`src/rtl/snes_pad_responder.sv`:
```
`default_nettype none
// ============================================================================
//  Module      : snes_pad_responder
//  Description : Device-side SNES controller emulator. Answers the host's
//                data_latch / data_clock strobes and drives serial_data,
//                one button bit per data_clock rising edge (bit0 first).
//                Host strobes are asynchronous and are synchronized here.
//  Revision    : 1.0 - initial release
// ----------------------------------------------------------------------------
//  Ports
//    i_clock        system clock
//    i_reset        asynchronous active-high reset
//    i_data_latch   host latch strobe (async, active high)
//    i_data_clock   host shift clock (async, idles high)
//    i_buttons      parallel button state, active low, bit0 sent first
//    i_turbo_mask   per-button autofire enable (turbo builds only)
//    o_serial_data  serial button bit to host, 0 = pressed
//    o_busy         high while loading or shifting a frame
//    o_bit_count    bits shifted in the current frame, 0..FRAME_BITS
//    o_frame_done   one-cycle pulse when the frame completes
//    o_overrun      one-cycle pulse when latch rises mid-frame
//    o_timeout      one-cycle pulse when the shift timeout expires
//  Optional feature
//    SNES_PAD_TURBO_EN : define to enable turbo (autofire) masking on load.
// ============================================================================
module snes_pad_responder #(
  parameter int SYNC_STAGES    = 2,
  parameter int FRAME_BITS     = 16,
  parameter int TIMEOUT_CYCLES = 4096,
  parameter int TURBO_DIV      = 4
) (
  input  logic        i_clock,
  input  logic        i_reset,
  input  logic        i_data_latch,
  input  logic        i_data_clock,
  output logic        o_serial_data,
  input  logic [15:0] i_buttons,
  input  logic [15:0] i_turbo_mask,
  output logic        o_busy,
  output logic [4:0]  o_bit_count,
  output logic        o_frame_done,
  output logic        o_overrun,
  output logic        o_timeout
);

  localparam int              c_TMR_W      = $clog2(TIMEOUT_CYCLES + 1);
  localparam logic [4:0]      c_FRAME_BITS = 5'(FRAME_BITS);
  localparam logic [c_TMR_W-1:0] c_TMO     = c_TMR_W'(TIMEOUT_CYCLES);

  typedef enum logic [1:0] {
    S_IDLE  = 2'd0,
    S_LOAD  = 2'd1,
    S_SHIFT = 2'd2,
    S_DONE  = 2'd3
  } state_t;

  // --------------------------------------------------------------------------
  // Synchronizers and edge detection
  // --------------------------------------------------------------------------
  logic [SYNC_STAGES-1:0] r_latch_sync;
  logic [SYNC_STAGES-1:0] r_clk_sync;
  logic                   r_latch_q;
  logic                   r_clk_q;
  logic                   w_latch_s;
  logic                   w_clk_s;
  logic                   w_latch_rise;
  logic                   w_latch_fall;
  logic                   w_clk_rise;

  always_ff @(posedge i_clock or posedge i_reset) begin
    if (i_reset) begin
      r_latch_sync <= '0;
      r_clk_sync   <= '1;   // data_clock idles high
      r_latch_q    <= 1'b0;
      r_clk_q      <= 1'b1;
    end else begin
      r_latch_sync <= {r_latch_sync[SYNC_STAGES-2:0], i_data_latch};
      r_clk_sync   <= {r_clk_sync[SYNC_STAGES-2:0], i_data_clock};
      r_latch_q    <= w_latch_s;
      r_clk_q      <= w_clk_s;
    end
  end

  assign w_latch_s    = r_latch_sync[SYNC_STAGES-1];
  assign w_clk_s      = r_clk_sync[SYNC_STAGES-1];
  assign w_latch_rise = w_latch_s & ~r_latch_q;
  assign w_latch_fall = ~w_latch_s & r_latch_q;
  assign w_clk_rise   = w_clk_s & ~r_clk_q;

  // --------------------------------------------------------------------------
  // Value loaded into the shift register while in LOAD
  // --------------------------------------------------------------------------
  logic [15:0] w_load_val;

`ifdef SNES_PAD_TURBO_EN
  localparam int                  c_TDIV_W    = $clog2(TURBO_DIV + 1);
  localparam logic [c_TDIV_W-1:0] c_TDIV_LAST = c_TDIV_W'(TURBO_DIV - 1);

  logic [c_TDIV_W-1:0] r_frame_cnt;
  logic                r_phase;

  always_ff @(posedge i_clock or posedge i_reset) begin
    if (i_reset) begin
      r_frame_cnt <= '0;
      r_phase     <= 1'b0;
    end else if (w_latch_fall) begin
      if (r_frame_cnt == c_TDIV_LAST) begin
        r_frame_cnt <= '0;
        r_phase     <= ~r_phase;
      end else begin
        r_frame_cnt <= r_frame_cnt + c_TDIV_W'(1);
      end
    end
  end

  // A pressed (0) turbo button is forced to released (1) during phase 1.
  assign w_load_val = i_buttons | (i_turbo_mask & {16{r_phase}});
`else
  logic w_unused_turbo;
  assign w_unused_turbo = ^i_turbo_mask;
  assign w_load_val     = i_buttons;
`endif

  // --------------------------------------------------------------------------
  // Frame state machine
  // --------------------------------------------------------------------------
  state_t               r_state;
  state_t               w_state_n;
  logic [15:0]          r_shreg;
  logic [15:0]          w_shreg_n;
  logic [4:0]           r_cnt;
  logic [4:0]           w_cnt_n;
  logic [4:0]           w_cnt_inc;
  logic [c_TMR_W-1:0]   r_tmr;
  logic [c_TMR_W-1:0]   w_tmr_n;
  logic [c_TMR_W-1:0]   w_tmr_inc;
  logic                 r_sdata;
  logic                 w_sdata_n;
  logic                 r_frame_done;
  logic                 w_frame_done_n;
  logic                 r_overrun;
  logic                 w_overrun_n;
  logic                 r_timeout;
  logic                 w_timeout_n;

  assign w_cnt_inc = r_cnt + 5'd1;
  assign w_tmr_inc = r_tmr + c_TMR_W'(1);

  always_ff @(posedge i_clock or posedge i_reset) begin
    if (i_reset) begin
      r_state      <= S_IDLE;
      r_shreg      <= 16'hFFFF;
      r_cnt        <= 5'd0;
      r_tmr        <= '0;
      r_sdata      <= 1'b1;
      r_frame_done <= 1'b0;
      r_overrun    <= 1'b0;
      r_timeout    <= 1'b0;
    end else begin
      r_state      <= w_state_n;
      r_shreg      <= w_shreg_n;
      r_cnt        <= w_cnt_n;
      r_tmr        <= w_tmr_n;
      r_sdata      <= w_sdata_n;
      r_frame_done <= w_frame_done_n;
      r_overrun    <= w_overrun_n;
      r_timeout    <= w_timeout_n;
    end
  end

  always_comb begin
    w_state_n      = r_state;
    w_shreg_n      = r_shreg;
    w_cnt_n        = r_cnt;
    w_tmr_n        = r_tmr;
    w_frame_done_n = 1'b0;
    w_overrun_n    = 1'b0;
    w_timeout_n    = 1'b0;

    case (r_state)
      S_IDLE: begin
        if (w_latch_rise) begin
          w_state_n = S_LOAD;
          w_cnt_n   = 5'd0;
        end
      end

      // Buttons are tracked every cycle, including the latch-fall cycle, so
      // the frame carries the state seen at the moment of the fall. Any
      // clock edge coinciding with the fall is deliberately dropped.
      S_LOAD: begin
        w_shreg_n = w_load_val;
        w_cnt_n   = 5'd0;
        w_tmr_n   = '0;
        if (w_latch_fall) begin
          w_state_n = S_SHIFT;
        end
      end

      // Latch has priority over a simultaneous clock edge.
      S_SHIFT: begin
        if (w_latch_rise) begin
          w_overrun_n = 1'b1;
          w_state_n   = S_LOAD;
          w_cnt_n     = 5'd0;
        end else if (w_clk_rise) begin
          w_shreg_n = {1'b0, r_shreg[15:1]};
          w_cnt_n   = w_cnt_inc;
          w_tmr_n   = '0;
          if (w_cnt_inc == c_FRAME_BITS) begin
            w_frame_done_n = 1'b1;
            w_state_n      = S_DONE;
          end
        end else begin
          w_tmr_n = w_tmr_inc;
          if (w_tmr_inc == c_TMO) begin
            w_timeout_n = 1'b1;
            w_state_n   = S_IDLE;
            w_shreg_n   = 16'hFFFF;
            w_cnt_n     = 5'd0;
            w_tmr_n     = '0;
          end
        end
      end

      // bit_count holds at FRAME_BITS; extra clocks are ignored.
      S_DONE: begin
        if (w_latch_rise) begin
          w_state_n = S_LOAD;
          w_cnt_n   = 5'd0;
        end
      end

      default: begin
        w_state_n = S_IDLE;
        w_shreg_n = 16'hFFFF;
        w_cnt_n   = 5'd0;
        w_tmr_n   = '0;
      end
    endcase

    // Fill bits after the frame read as pressed, like a genuine pad.
    w_sdata_n = (w_state_n == S_DONE) ? 1'b0 : w_shreg_n[0];
  end

  assign o_serial_data = r_sdata;
  assign o_busy        = (r_state == S_LOAD) || (r_state == S_SHIFT);
  assign o_bit_count   = r_cnt;
  assign o_frame_done  = r_frame_done;
  assign o_overrun     = r_overrun;
  assign o_timeout     = r_timeout;

endmodule
`default_nettype wire

```
`config.mk`:
```
export PLATFORM = asap7
export DESIGN_NAME = snes_pad_responder
export DESIGN_NICKNAME = d
export VERILOG_FILES = /design/src/rtl/snes_pad_responder.sv
export SDC_FILE = /design/constraint.sdc
export NUM_CORES = 1
export LEC_CHECK = 0
export BUFFER_PORTS_ARGS = -buffer_cell BUFx4_ASAP7_75t_R
export CAP_MARGIN = 5
export CORE_MARGIN = 2.5
export CORE_UTILIZATION = 45
export CORNER = TC
export CTS_CLUSTER_DIAMETER = 8
export DETAILED_ROUTE_END_ITERATION = 7
export HOLD_SLACK_MARGIN = 8.0
export PLACE_DENSITY = 0.68
export RECOVER_POWER = 50
export SKIP_LAST_GASP = 1
export SYNTH_ARGS = -nofsm -noshare
export SYNTH_HDL_FRONTEND = slang
export SYNTH_SLANG_ARGS = --single-unit
export TNS_END_PERCENT = 100
```
`constraint.sdc`:
```
# times in ps, capacitances in fF
create_clock -name i_clock -period 370 [get_ports i_clock]
set_input_delay 37 -clock i_clock [delete_from_list [all_inputs] [get_ports i_clock]]
set_output_delay 37 -clock i_clock [all_outputs]
set_load 2 [all_outputs]
```
After elaboration in Yosys (flattened, before gate mapping) --
Cells that the tools add are included. W data, S select, Z words.
Storage, ports and cells: flip-flop bits (word level) 46, input port bits 36, output and inout port bits 10, logic and storage cells 69
Cells by class: $add $sub $neg 2, equality and inequality tests 10, multiplexer cells 31, bitwise operators 6, reduce and logical (&&, ||, !) cells 7
Operators with widths (count):
- $mux W16 | 3
- $mux W13 | 3
- $pmux W16 S2 | 1
- $pmux W13 S2 | 1
- $mux W5 | 4
- $pmux W5 S3 | 1
- $add A13 B1 Y13 const B | 1
- $eq A13 B13 Y1 const B | 1
- $mux W2 | 6
- $mux W1 | 11
- $eq A2 B2 Y1 const B | 3
- $pmux W2 S3 | 1
- $add A5 B1 Y5 const B | 1
- $eq A5 B5 Y1 const B | 1
- $ne A4 B4 Y1 const B | 1
- $reduce_and A2 Y1 | 2
- $and A1 B1 Y1 | 3
- $ne A3 B3 Y1 const B | 1
- $not A1 Y1 | 3
- $reduce_and A3 Y1 | 1
- $eq A2 B1 Y1 const B | 1
- $logic_not A2 Y1 | 1
- $ne A2 B1 Y1 const B | 1
- $ne A2 B2 Y1 const B | 1
- other kinds (3) | 3

Longest topological paths before layout --
Gate-level depths: netlist (run 1).
depth after elaboration 8, depth in mapped cells 8, mapped depth without buffers 5

Worst setup path before layout (run 1) --
OpenSTA, ideal clock, no wires.
kind register -> register, start register r_tmr[1], end register r_tmr[4], setup time 18.7 ps, arrival 252.4 ps, data required time 351.3 ps, path slack 98.8 ps, stages on the path, launching flop included 7, path buffers 1, period minus slack after synthesis 271.2 ps, cells stage by stage DFFASRHQNx1 OR3x1 OR2x2 AO21x1 BUFx2 XOR2x2 AND2x2
Between the ends: cells in the longest elaborated chain, start to end 6
Ends and longest elaborated chain:
- from (decl) | RTL line 134 | logic [c_TMR_W-1:0] r_tmr;
- from (signal assigned) | RTL line 163 | r_tmr <= w_tmr_n;
- $add A13 B1 Y13 (*) | RTL line 147 | assign w_tmr_inc = r_tmr + c_TMR_W'(1);
- $eq A13 B13 Y1 | RTL line 216 | if (w_tmr_inc == c_TMO) begin
- $mux W13 (*) | RTL line 216
- $mux W13 (*) | RTL line 206 | end else if (w_clk_rise) begin
- $mux W13 (*) | RTL line 202 | if (w_latch_rise) begin
- $pmux W13 S2 (*) | RTL line 180 | case (r_state)
Mark *: on every way between the ends. The rest lies on a longest branch, timed or not. The select of a mux whose other input is x is not followed. A chain may end at the register's enable or synchronous reset.

Final worst setup path (run 1) --
start register r_tmr[7], end register r_tmr[5]
Between the ends: cells in the longest elaborated chain, start to end 6
Ends and longest elaborated chain (RTL line):
- $add A13 B1 Y13 | 147
- $eq A13 B13 Y1 | 216
- $mux W13 | 216
- $mux W13 | 206
- $mux W13 | 202
- $pmux W13 S2 | 180
No other way between the ends. The select of a mux whose other input is x is not followed.

==> parameters.txt, run 1 <==
Parameter                              Value

Synth
  Mapped Area ... 34.77 um2
  Async SR Flop Fraction ... 1.000
  Seq cells post-synth ... 46
  Yosys synthesis warning count ... 1
  Number of distinct library cells after synthesis ... 34
  Proportion of synthesized chip area in sequential cells ... 0.5015
  Mapped Cells ... 221
  Mean post-synth cell area ... 0.1573 um2
  Most common flop cell mapped by yosys ... DFFASRHQNx1_ASAP7_75t_R

Status
  Outcome ... finished with violations
  Violated checks ... max-slew violations

Flow run
  Max capacitance violation total ... 0

Finish
  Antenna cells ... 0
  Layout cell share with drive strength beyond 1 ... 0.4063
  Nets@finish ... 350
  Leading cell types in the layout, fill and taps excluded ... DFFASRHQNx1_ASAP7_75t_R (46), TIEHIx1_ASAP7_75t_R (46), INVx1_ASAP7_75t_R (37), BUFx4_ASAP7_75t_R (29), BUFx2_ASAP7_75t_R (25)
  P&R area growth vs syn ... 22.39%

Clock tree
  Buffers from clock root to sink, at most ... 2
  Post-CTS Setup Bufs ... 0
  Clk sinks ... 46
  TritonCTS buffer count ... 5
  Cell at the root of the clock tree ... BUFx2_ASAP7_75t_R
  Clock slew seen by the registers of the worst setup and hold paths ... 42 ps
  Later-pin clock latency in the skew report ... 57 ps
  Depth of the CTS H-tree ... 2
  TritonCTS clock tree ... done

Pwr
  Power per unit of standard cell area ... 8236 mW/mm2
  Static leakage ... 28.92 nW
  Highest ir drop seen on vdd ... 1806 uV
  Overall Power ... 350.5 uW

Timing
  Setup repair after global routing missed its margin ... false
  TNS Setup ... 0 ps
  Fin crit share ... 0.8162
  Post-route setup slack ... 67.99 ps
  Least-Margin Pin Slew ... 389.3 ps
  Endpoints failing setup ... 0
  Worst setup skew after layout ... 5.878 ps
  Final-report max-slew violation count ... 39
  Peak clock frequency supported by timing ... 3311 MHz
  Number of hold violations in the final report ... 0
  Worst max-slew margin expressed relative to the limit ... -0.2166
  Time the final worst path needs with I/O delays and setup ... 302.0 ps

Setup path
  Crit path launch type ... flip-flop
  Largest driver fanout on the critical path ... 26
  Worst Setup Path Type ... reg -> reg
  Data required time at the worst endpoint ... 424 ps
  Crit path largest cell delay ... 96 ps
  Arr. time, crit path ... 356 ps
  Worst path slowest cell ... DFFASRHQNx1_ASAP7_75t_R
  Critical path capture point type ... flip-flop
  Sequence of cells on the critical path ... NOR3x2 -> AND5x2 -> OA21x2 -> NOR2x2 -> OA211x2

Drt
  Average wire length per cell after detail routing ... 1.668 um
  Detailed Route Iter0 Violations ... 64
  Routed length on M4 ... 39 um
  Number of routed nets with antenna violations ... 0
  DR vias ... 2330
  Total wire length ... 629 um
  Routed wl M3 ... 309 um
  Detail-routed via count per cell ... 6.180
  Routed length on M2 ... 256 um
  Remaining design rule violation count ... 0
  Pre-antenna DRT Iters ... 4

Worst hold path
  Worst hold-check path type ... in -> reg

Floorplan
  Die extent in y ... 13.79 um
  Number of top-level pins ... 46
  Die span in x ... 13.79 um
  Die Footprint ... 190.2 um2
  Initial Utilization ... 0.4749
  Row count ... 31
  Placeable Area ... 73.22 um2

Global routing
  Global-route wire length before repair ... 1049 um
  Global-route total usage across every layer ... 0.04106
  Largest net degree at the start of global routing ... 39
  Overflow left after global routing ... 0
  Number of global-route vias before repair ... 2198

Placed design
  # port buffers ... 29
  Worst setup slack after placement ... 76.60 ps
  Final GP Congestion ... 0.5229
  Post-DP HPWL ... 462.5 um
-- layout make-up --
cell class              count  area (um2)
fillers                   420       30.66
repair buffers             50       4.520
well taps                  62       1.808
tie cells                  46       2.012
clock buffers               6      0.4374
inverters                  38       1.720
flip-flops and latches     46       17.44
clock inverters             2      0.1604
multi-input cells         127       14.46
-- worst paths after layout --
| kind | slack (ps) | depth (start not counted) | from | endpoint |
|---|---|---|---|---|
| worst max-delay path | 68 | 5 | r_tmr[7] | r_tmr[5] |
| worst min-delay path | 14 | 3 | i_data_latch | r_latch_sync[0] |
| worst max register to register | 68 | 5 | r_tmr[7] | r_tmr[5] |
| worst min register to register | 44 | 1 | r_latch_sync[0] | r_latch_sync[1] |
| max in group asynchronous | 149 | 2 | i_reset | r_clk_sync[0] |
| min in group asynchronous | 71 | 2 | i_reset | r_tmr[1] |
-- critical path: cells and delay by family, from the launching register on --
family / cells / cell delay (ps)
DFF: 1 / 96
and+or+nand+nor: 3 / 103
AOI/OAI and AO/OA: 2 / 92
-- per-layer routing --
metal | vias up | share of wire | GRT usage
M7 | - | 0 | 0
M6 | 0 | 0 | 0
M5 | 0 | 0.038 | 0.01379
M4 | 22 | 0.062 | 0.01293
M3 | 95 | 0.49 | 0.08012
M2 | 1311 | 0.41 | 0.09246
M1 | 902 | - | -
-- sequential cells by signal, summed over array words and instances, names as in the netlist, 2 cells and up --
register	flops
r_latch_sync	2
r_state	2
r_tmr	13
o_bit_count	5
r_shreg	16
r_clk_sync	2
-- what timing repair did --
item,4_1_cts,5_1_grt
hold endpoints to repair,7,9
resized for setup,0,0
endpoints found under the setup margin,0,0
hold buffers,9,9
-- power breakdown --
group / internal, mW / switching (mW) / leakage, nW
combinational: 0.0610 / 0.0575 / 21.0
sequential: 0.149 / 0.0163 / 7.36
clock: 0.0190 / 0.0479 / 0.588
total: 0.229 / 0.122 / 28.9
-- through the flow --
stage	cell area (um2)	util	hold WS (ps)	std cells
after floorplan	36.74	-	26.62	266
after global placement	40.69	0.5558	46.80	351
after detailed placement	40.69	0.5558	47.30	351
after CTS	41.95	0.5729	8.277	368
after global routing	42.56	0.5812	9.462	377
final	42.56	0.5812	13.83	377
-- cells in the mapped netlist (2+ instances only) --
library cell	n	area [um2]
AND2x2_ASAP7_75t_R	12	1.050
AO21x2_ASAP7_75t_R	3	0.3062
DFFASRHQNx1_ASAP7_75t_R	46	17.44
INVx1_ASAP7_75t_R	36	1.575
OR2x2_ASAP7_75t_R	6	0.5249
OAI21x1_ASAP7_75t_R	9	1.050
NAND2x1_ASAP7_75t_R	5	0.4374
XOR2x2_ASAP7_75t_R	3	0.4811
OR3x1_ASAP7_75t_R	11	0.9623
OA21x2_ASAP7_75t_R	16	1.633
BUFx6f_ASAP7_75t_R	6	0.8748
AO32x1_ASAP7_75t_R	2	0.2333
AND3x1_ASAP7_75t_R	11	0.9623
OA211x2_ASAP7_75t_R	7	0.8165
OR4x1_ASAP7_75t_R	3	0.3062
BUFx2_ASAP7_75t_R	3	0.2187
NOR3x1_ASAP7_75t_R	3	0.4811
XNOR2x2_ASAP7_75t_R	2	0.3208
AO21x1_ASAP7_75t_R	10	0.8748
AO221x2_ASAP7_75t_R	13	2.085
-- logic make-up (layout without fill, tap and decap cells) --
family                 after synthesis  after routing  synth area share
AND/OR/NAND/NOR                     58             58            0.1715
flip-flops                          46             46            0.5015
AO/OA/AOI/OAI                       64             64            0.2214
other                                1             46          0.001258
XOR/XNOR                             5              5           0.02306
buffers and inverters               47             96           0.08134
No activity file was read; power rests on OpenSTA's default activity.
==> inputs of run 2 (changes only) <==
- clock period: 370 -> 290 ps (I/O delays scaled with it)
==> run 2 against run 1 <==
Net effect:
- non-clock buffer count increased by 24
- critical endpoint is now r_shreg[5]
- power increased by 33%
- largest cell class unchanged
- utilization increased by 3.1 points
- combinational power up 45%
- clock-buffer cell count unchanged
- global-route usage barely moved
- via count rose by 5.6%
- the run now ends clean
==> parameters.txt, run 2 (same netlist as run 1, synthesis figures left out) <==
Parameter                              Value

Timing
  Number of hold violations in the final report ... 0 (unchanged)
  Final-report max-slew violation count ... 0 (-100%)
  TNS Setup ... 0 ps (unchanged)
  Peak clock frequency supported by timing ... 3468 MHz (+4.7%)
  Setup repair after global routing missed its margin ... true
  Worst hold slack after final layout ... 16.47 ps (+2.639 ps)
  Worst setup skew after layout ... 4.948 ps (-0.9305 ps)
  Worst max-slew margin expressed relative to the limit ... 0.2060 (+0.4227)
  Time the final worst path needs with I/O delays and setup ... 288.3 ps (-13.68 ps)
  Endpoints failing setup ... 0 (unchanged)
  Least-Margin Pin Slew ... 254.1 ps (-135.2 ps)
  Fin crit share ... 0.9942 (+0.1780)

Setup path
  Crit path launch type ... flip-flop
  Sequence of cells on the critical path ... BUFx3 -> NOR3x2 -> AND5x2 -> OA21x2 -> BUFx6f -> OA21x2 -> AO221x2
  Endpoint of the lowest-slack register-to-register path ... r_shreg[5]
  Largest driver fanout on the critical path ... 11 (-58%)
  Data required time at the worst endpoint ... 328 ps (-96 ps)
  Crit path largest cell delay ... 69 ps (-26 ps)
  Register-to-Register Setup Slack ... 2 ps (-66 ps)
  CP most frequent cell ... OA21x2_ASAP7_75t_R
  Worst Setup Path Type ... reg -> reg
  Critical path capture point type ... flip-flop
  Worst path slowest cell ... DFFASRHQNx1_ASAP7_75t_R
  Beginning of the worst register-to-register path ... r_tmr[9]
  Arr. time, crit path ... 327 ps (-30 ps)
  Number of cells on the worst reg-to-reg path ... 7 (+2)

Clock tree
  Later-pin clock latency in the skew report ... 55 ps (-2 ps)
  Clock slew seen by the registers of the worst setup and hold paths ... 40 ps (-2 ps)
  Depth of the CTS H-tree ... 2 (unchanged)
  Clk sinks ... 46 (unchanged)
  Buffers from clock root to sink, at most ... 2 (unchanged)
  Cell at the root of the clock tree ... BUFx2_ASAP7_75t_R
  TritonCTS buffer count ... 5 (unchanged)
  TritonCTS clock tree ... done

Drt
  Remaining design rule violation count ... 0 (unchanged)
  Detail-routed via count per cell ... 6.137 (-0.70%)
  Total wire length ... 662 um (+5.2%)
  Average wire length per cell after detail routing ... 1.651 um (-1.1%)
  Number of routed nets with antenna violations ... 0 (unchanged)
  Routed length on M4 ... 40 um (+2.6%)
  DR vias ... 2461 (+5.6%)
  Routed length on M2 ... 269 um (+5.1%)
  Routed wl M3 ... 327 um (+5.8%)
  Detailed Route Iter0 Violations ... 81 (+27%)
  Pre-antenna DRT Iters ... 4 (unchanged)

Finish
  Leading cell types in the layout, fill and taps excluded ... DFFASRHQNx1_ASAP7_75t_R (46), TIEHIx1_ASAP7_75t_R (46), INVx1_ASAP7_75t_R (36), BUFx4_ASAP7_75t_R (29), BUFx2_ASAP7_75t_R (27)
  Layout cell share with drive strength beyond 1 ... 0.4513 (+0.04498)
  Largest register by flop count ... r_shreg
  P&R area growth vs syn ... 28.97%
  Nets@finish ... 375 (+7.1%)
  Post-Route Utilization ... 0.6125 (+0.03126)
  Largest register FFs ... 16 (unchanged)
  Antenna cells ... 0 (unchanged)

Global routing
  Largest net degree at the start of global routing ... 47 (+21%)
  Global-route total usage across every layer ... 0.04121 (+0.0001454)
  Global-route wire length before repair ... 1051 um (+0.19%)
  Overflow left after global routing ... 0 (unchanged)
  Number of global-route vias before repair ... 2196 (-0.091%)

Floorplan
  Die Footprint ... 190.2 um2 (unchanged)
  Die span in x ... 13.79 um (unchanged)
  Placeable Area ... 73.22 um2 (unchanged)
  Number of top-level pins ... 46 (unchanged)
  Initial Utilization ... 0.4749 (unchanged)
  Die extent in y ... 13.79 um (unchanged)
  Row count ... 31 (unchanged)

Placed design
  Final GP Congestion ... 0.5274 (+0.86%)
  Post-DP HPWL ... 464.5 um (+0.43%)
  # port buffers ... 29 (unchanged)

Worst hold path
  Worst hold-check path type ... in -> reg
  Count of cells along the worst hold path ... 3 (unchanged)
  Hold wc startpoint ... i_buttons[4]
  Capture endpoint of the worst hold path ... r_shreg[4]

Pwr
  Power per unit of standard cell area ... 10380 mW/mm2 (+26%)
  Highest ir drop seen on vdd ... 2847 uV (+58%)
  Static leakage ... 33.18 nW (+15%)

Status
  Outcome ... complete, no violations

Flow run
  Max capacitance violation total ... 0 (unchanged)
run 2: metal layers:
layer | global-route usage | part of all wire
M4 | 0.01314 | 0.060
M5 | 0.01379 | 0.036
M6 | 0 | 0
M7 | 0 | 0
M3 | 0.07888 | 0.49
M2 | 0.09450 | 0.41
run 2: what timing repair did:
item | 4_1_cts | 5_1_grt
hold endpoints to repair | 42 | 0
gates cloned | 0 | 1
setup buffers | 2 | 6
hold buffers | 21 | 0
setup endpoints to repair | 22 | 28
pin swaps | 1 | 1
resized for setup | 0 | 1
run 2: area by class of cell:
type | count | area, um2
fill | 414 | 28.37
tie | 46 | 2.012
clock buffer | 6 | 0.5395
inverter | 38 | 1.735
sequential | 46 | 17.44
multi-input combinational | 128 | 14.61
clock inverter | 1 | 0.07290
tap | 62 | 1.808
timing repair buffer | 74 | 6.634
run 2: critical path: cells and delay by family, from the launching register on:
kind,cells,cell delay (ps)
AO/OA/AOI/OAI,3,83
buffers and inverters,2,55
flip-flops,1,69
AND/OR/NAND/NOR,2,61
run 2: power breakdown:
part | switching (mW) | total, mW | internal (mW)
registers | 0.0156 | 0.205 | 0.190
logic | 0.0822 | 0.172 | 0.0897
clock network | 0.0576 | 0.0883 | 0.0307
total | 0.155 | 0.466 | 0.310
run 2: metrics by stage:
step	instance area (um2)	worst slack [ps]	power [mW]	std cells
after floorplan	36.74	18.84	0.3424	266
after global placement	41.95	-8.595	0.3730	364
after detailed placement	41.95	-7.223	0.3738	364
after CTS	44.26	-7.290	0.4635	394
after global routing	44.85	-6.469	0.4828	401
final	44.85	1.668	0.4656	401
run 2: worst max-delay path by stage:
| stage | slack [ps] | startpoint | cells past startpoint | endpoint |
|---|---|---|---|---|
| floorplan | 19 | r_tmr[1] | 6 | r_tmr[4] |
| CTS | -7 | r_tmr[5] | 5 | r_tmr[9] |
| global placement | -9 | r_tmr[9] | 5 | r_shreg[8] |
| finish | 2 | r_tmr[9] | 7 | r_shreg[5] |
| detailed placement | -7 | r_tmr[9] | 5 | r_shreg[8] |
| global route | -6 | r_tmr[9] | 7 | r_shreg[5] |
==> inputs of run 3 (changes only) <==
- CELL_PAD_IN_SITES_DETAIL_PLACEMENT: unset -> 1
- CELL_PAD_IN_SITES_GLOBAL_PLACEMENT: unset -> 1
- CORE_UTILIZATION: 45 -> 46
- PLACE_DENSITY: 0.68 -> unset
- PLACE_DENSITY_LB_ADDON: unset -> 0.1
==> run 3 against run 2 <==
Net effect:
- die area is 1.4% lower
- power increased by 0.60%
- combinational power about the same
- sequential share of layout area increased by 0.42 points
- utilization rose by 0.10 points
- final cell count fell by 1.5%
- clock power fell by 0.7%
- critical path depth unchanged
- routed wire length up 10%
- largest cell class unchanged
- design area is 1.1% lower
- critical path type unchanged
- sequential power hardly changed
==> parameters.txt, run 3 (same netlist as run 1, synthesis figures left out) <==
Parameter                              Value

Status
  Outcome ... complete, no violations

Timing
  Time the final worst path needs with I/O delays and setup ... 283.7 ps (-4.662 ps)
  Final-report max-slew violation count ... 0 (unchanged)
  Endpoints failing setup ... 0 (unchanged)
  Least-Margin Pin Slew ... 290.2 ps (+36.11 ps)
  Worst max-slew margin expressed relative to the limit ... 0.09319 (-0.1128)
  Setup repair after global routing missed its margin ... true
  Number of hold violations in the final report ... 0 (unchanged)
  Fin crit share ... 0.9782 (-0.01607)
  Worst setup skew after layout ... 5.485 ps (+0.5372 ps)
  Peak clock frequency supported by timing ... 3525 MHz (+1.6%)

Drt
  Pre-antenna DRT Iters ... 4 (unchanged)
  Remaining design rule violation count ... 0 (unchanged)
  Total wire length ... 728 um (+10%)
  Average wire length per cell after detail routing ... 1.843 um (+12%)
  Detailed Route Iter0 Violations ... 110 (+36%)
  Number of routed nets with antenna violations ... 0 (unchanged)
  Detail-routed via count per cell ... 6.266 (+2.1%)
  DR vias ... 2475 (+0.57%)

Global routing
  Most Used Layer, Global Route ... M2
  Global-route total usage across every layer ... 0.04702 (+0.005813)
  Global Route M4 Usage ... 0.01320 (+0.00006231)
  Number of global-route vias before repair ... 2388 (+8.7%)
  Largest net degree at the start of global routing ... 27 (-43%)
  M3 usage in global routing ... 0.09603 (+0.01715)
  Overflow left after global routing ... 0 (unchanged)
  M2 layer usage reported by global route ... 0.1021 (+0.007607)
  Global-route wire length before repair ... 1172 um (+12%)

Setup path
  Worst path slowest cell ... DFFASRHQNx1_ASAP7_75t_R
  Sequence of cells on the critical path ... BUFx3 -> NOR3x1 -> AND5x2 -> OA21x2 -> BUFx6f -> OA21x2 -> AO221x2
  Largest delay share family, worst path ... compound AO/OA/AOI/OAI gates
  Crit path largest cell delay ... 68 ps (about the same)
  CP most frequent cell ... OA21x2_ASAP7_75t_R
  Worst Setup Path Type ... reg -> reg
  Number of buffer and inverter instances along the worst setup path ... 2 (unchanged)
  Critical path capture point type ... flip-flop
  Data required time at the worst endpoint ... 327 ps (about the same)
  Crit path launch type ... flip-flop
  Largest driver fanout on the critical path ... 14 (+3)
  Arr. time, crit path ... 321 ps (-6 ps)

Clock tree
  Clock slew seen by the registers of the worst setup and hold paths ... 40 ps (about the same)
  TritonCTS clock tree ... done
  Buffers from clock root to sink, at most ... 2 (unchanged)
  TritonCTS buffer count ... 5 (unchanged)
  Later-pin clock latency in the skew report ... 55 ps (about the same)
  Clk sinks ... 46 (unchanged)
  Depth of the CTS H-tree ... 2 (unchanged)
  Cell at the root of the clock tree ... BUFx2_ASAP7_75t_R

Finish
  Seq. cell area ... 17.44 um2 (unchanged)
  Non-Filler Instances ... 395 (-1.5%)
  Area of the multi-input gates ... 14.62 um2 (about the same)
  Nets@finish ... 369 (-1.6%)
  Largest register by flop count ... r_shreg
  P&R area growth vs syn ... 27.59%
  Largest register FFs ... 16 (unchanged)
  Layout cell share with drive strength beyond 1 ... 0.4414 (-0.009886)
  Antenna cells ... 0 (unchanged)
  Layout fillers ... 535 (+29%)
  Leading cell types in the layout, fill and taps excluded ... DFFASRHQNx1_ASAP7_75t_R (46), TIEHIx1_ASAP7_75t_R (46), INVx1_ASAP7_75t_R (37), BUFx4_ASAP7_75t_R (29), BUFx2_ASAP7_75t_R (28)

Worst hold path
  Worst hold-check path type ... in -> reg

Placed design
  # port buffers ... 29 (unchanged)
  Dpl cells ... 364 (unchanged)
  Final GP Congestion ... 0.5220 (-1.0%)
  Post-DP HPWL ... 543.7 um (+17%)

Floorplan
  Die span in x ... 13.69 um (-0.70%)
  Initial Utilization ... 0.4808 (+0.005937)
  Die extent in y ... 13.69 um (-0.70%)
  Die Footprint ... 187.5 um2 (-1.4%)
  Number of top-level pins ... 46 (unchanged)
  Placeable Area ... 72.32 um2 (-1.2%)
  Row count ... 31 (unchanged)

Pwr
  Overall Power ... 468.4 uW (+0.60%)
  Highest ir drop seen on vdd ... 3180 uV (+12%)
  Static leakage ... 32.02 nW (-3.5%)
  Power per unit of standard cell area ... 10560 mW/mm2 (+1.7%)

Flow run
  Max capacitance violation total ... 0 (unchanged)
==> run 3: changes by cell type in the layout (fill, tap and decap cells not counted), sizes merged <==
cell  before  now
BUF       80   74
==> run 3: area by class of cell <==
cell class	count	share of cell area
tap	62	0.04075
clock inverter	1	0.001643
sequential	46	0.3930
timing repair buffer	68	0.1387
inverter	38	0.03878
multi-input combinational	128	0.3296
tie	46	0.04535
clock buffer	6	0.01216
==> run 3: repair_timing <==
| action | 4_1_cts | 5_1_grt |
|---|---|---|
| setup buffers | 1 | 1 |
| hold buffers | 21 | 0 |
| endpoints found under the setup margin | 13 | 24 |
| resized for setup | 0 | 2 |
| cloned | 0 | 1 |
| hold endpoints to repair | 18 | 0 |
==> run 3: tightest hold or removal path: cells and delay by family <==
kind | cells | cell delay, ps
AOI/OAI and AO/OA | 1 | 26
buffers and inverters | 2 | 39
==> run 3: stage by stage <==
step                      cell area, um2  hold WS (ps)  setup slack [ps]  utilization  setup TNS [ps]
after floorplan                    36.74         18.62             18.84            -               0
after global placement             41.89         41.56             5.207       0.5792               0
after detailed placement           41.89         41.61             6.902       0.5792               0
after CTS                          44.12         16.68           -0.5250       0.6101         -0.5250
after global routing               44.37         13.96           -0.1212       0.6135         -0.1360
final                              44.37         18.39             6.329       0.6135               0
==> run 3: path summary, 6_finish.rpt <==
check | start | end | slack, ps | depth (start not counted)
max | r_tmr[3] | r_shreg[1] | 6 | 7
min | i_buttons[4] | r_shreg[4] | 18 | 3
max reg2reg | r_tmr[3] | r_shreg[1] | 6 | 7
min reg2reg | r_clk_sync[0] | r_clk_sync[1] | 45 | 1
max in group asynchronous | i_reset | o_bit_count[0] | 87 | 4
min in group asynchronous | i_reset | o_bit_count[4] | 65 | 3
==> run 3: power breakdown <==
group          switching (mW)  leakage, nW  total, mW  internal, mW
combinational          0.0846         24.0      0.174        0.0898
clock                  0.0570        0.657     0.0877        0.0307
sequential             0.0164         7.36      0.206         0.190
==> run 3: metal layers <==
metal  vias to the layer above  share of wire  wire length (um)
M1                         940              -                 -
M2                        1387           0.38               276
M7                           -              0                 0
M3                         125           0.51               369
M5                           0          0.040                29
M4                          23          0.073                53
M6                           0              0                 0
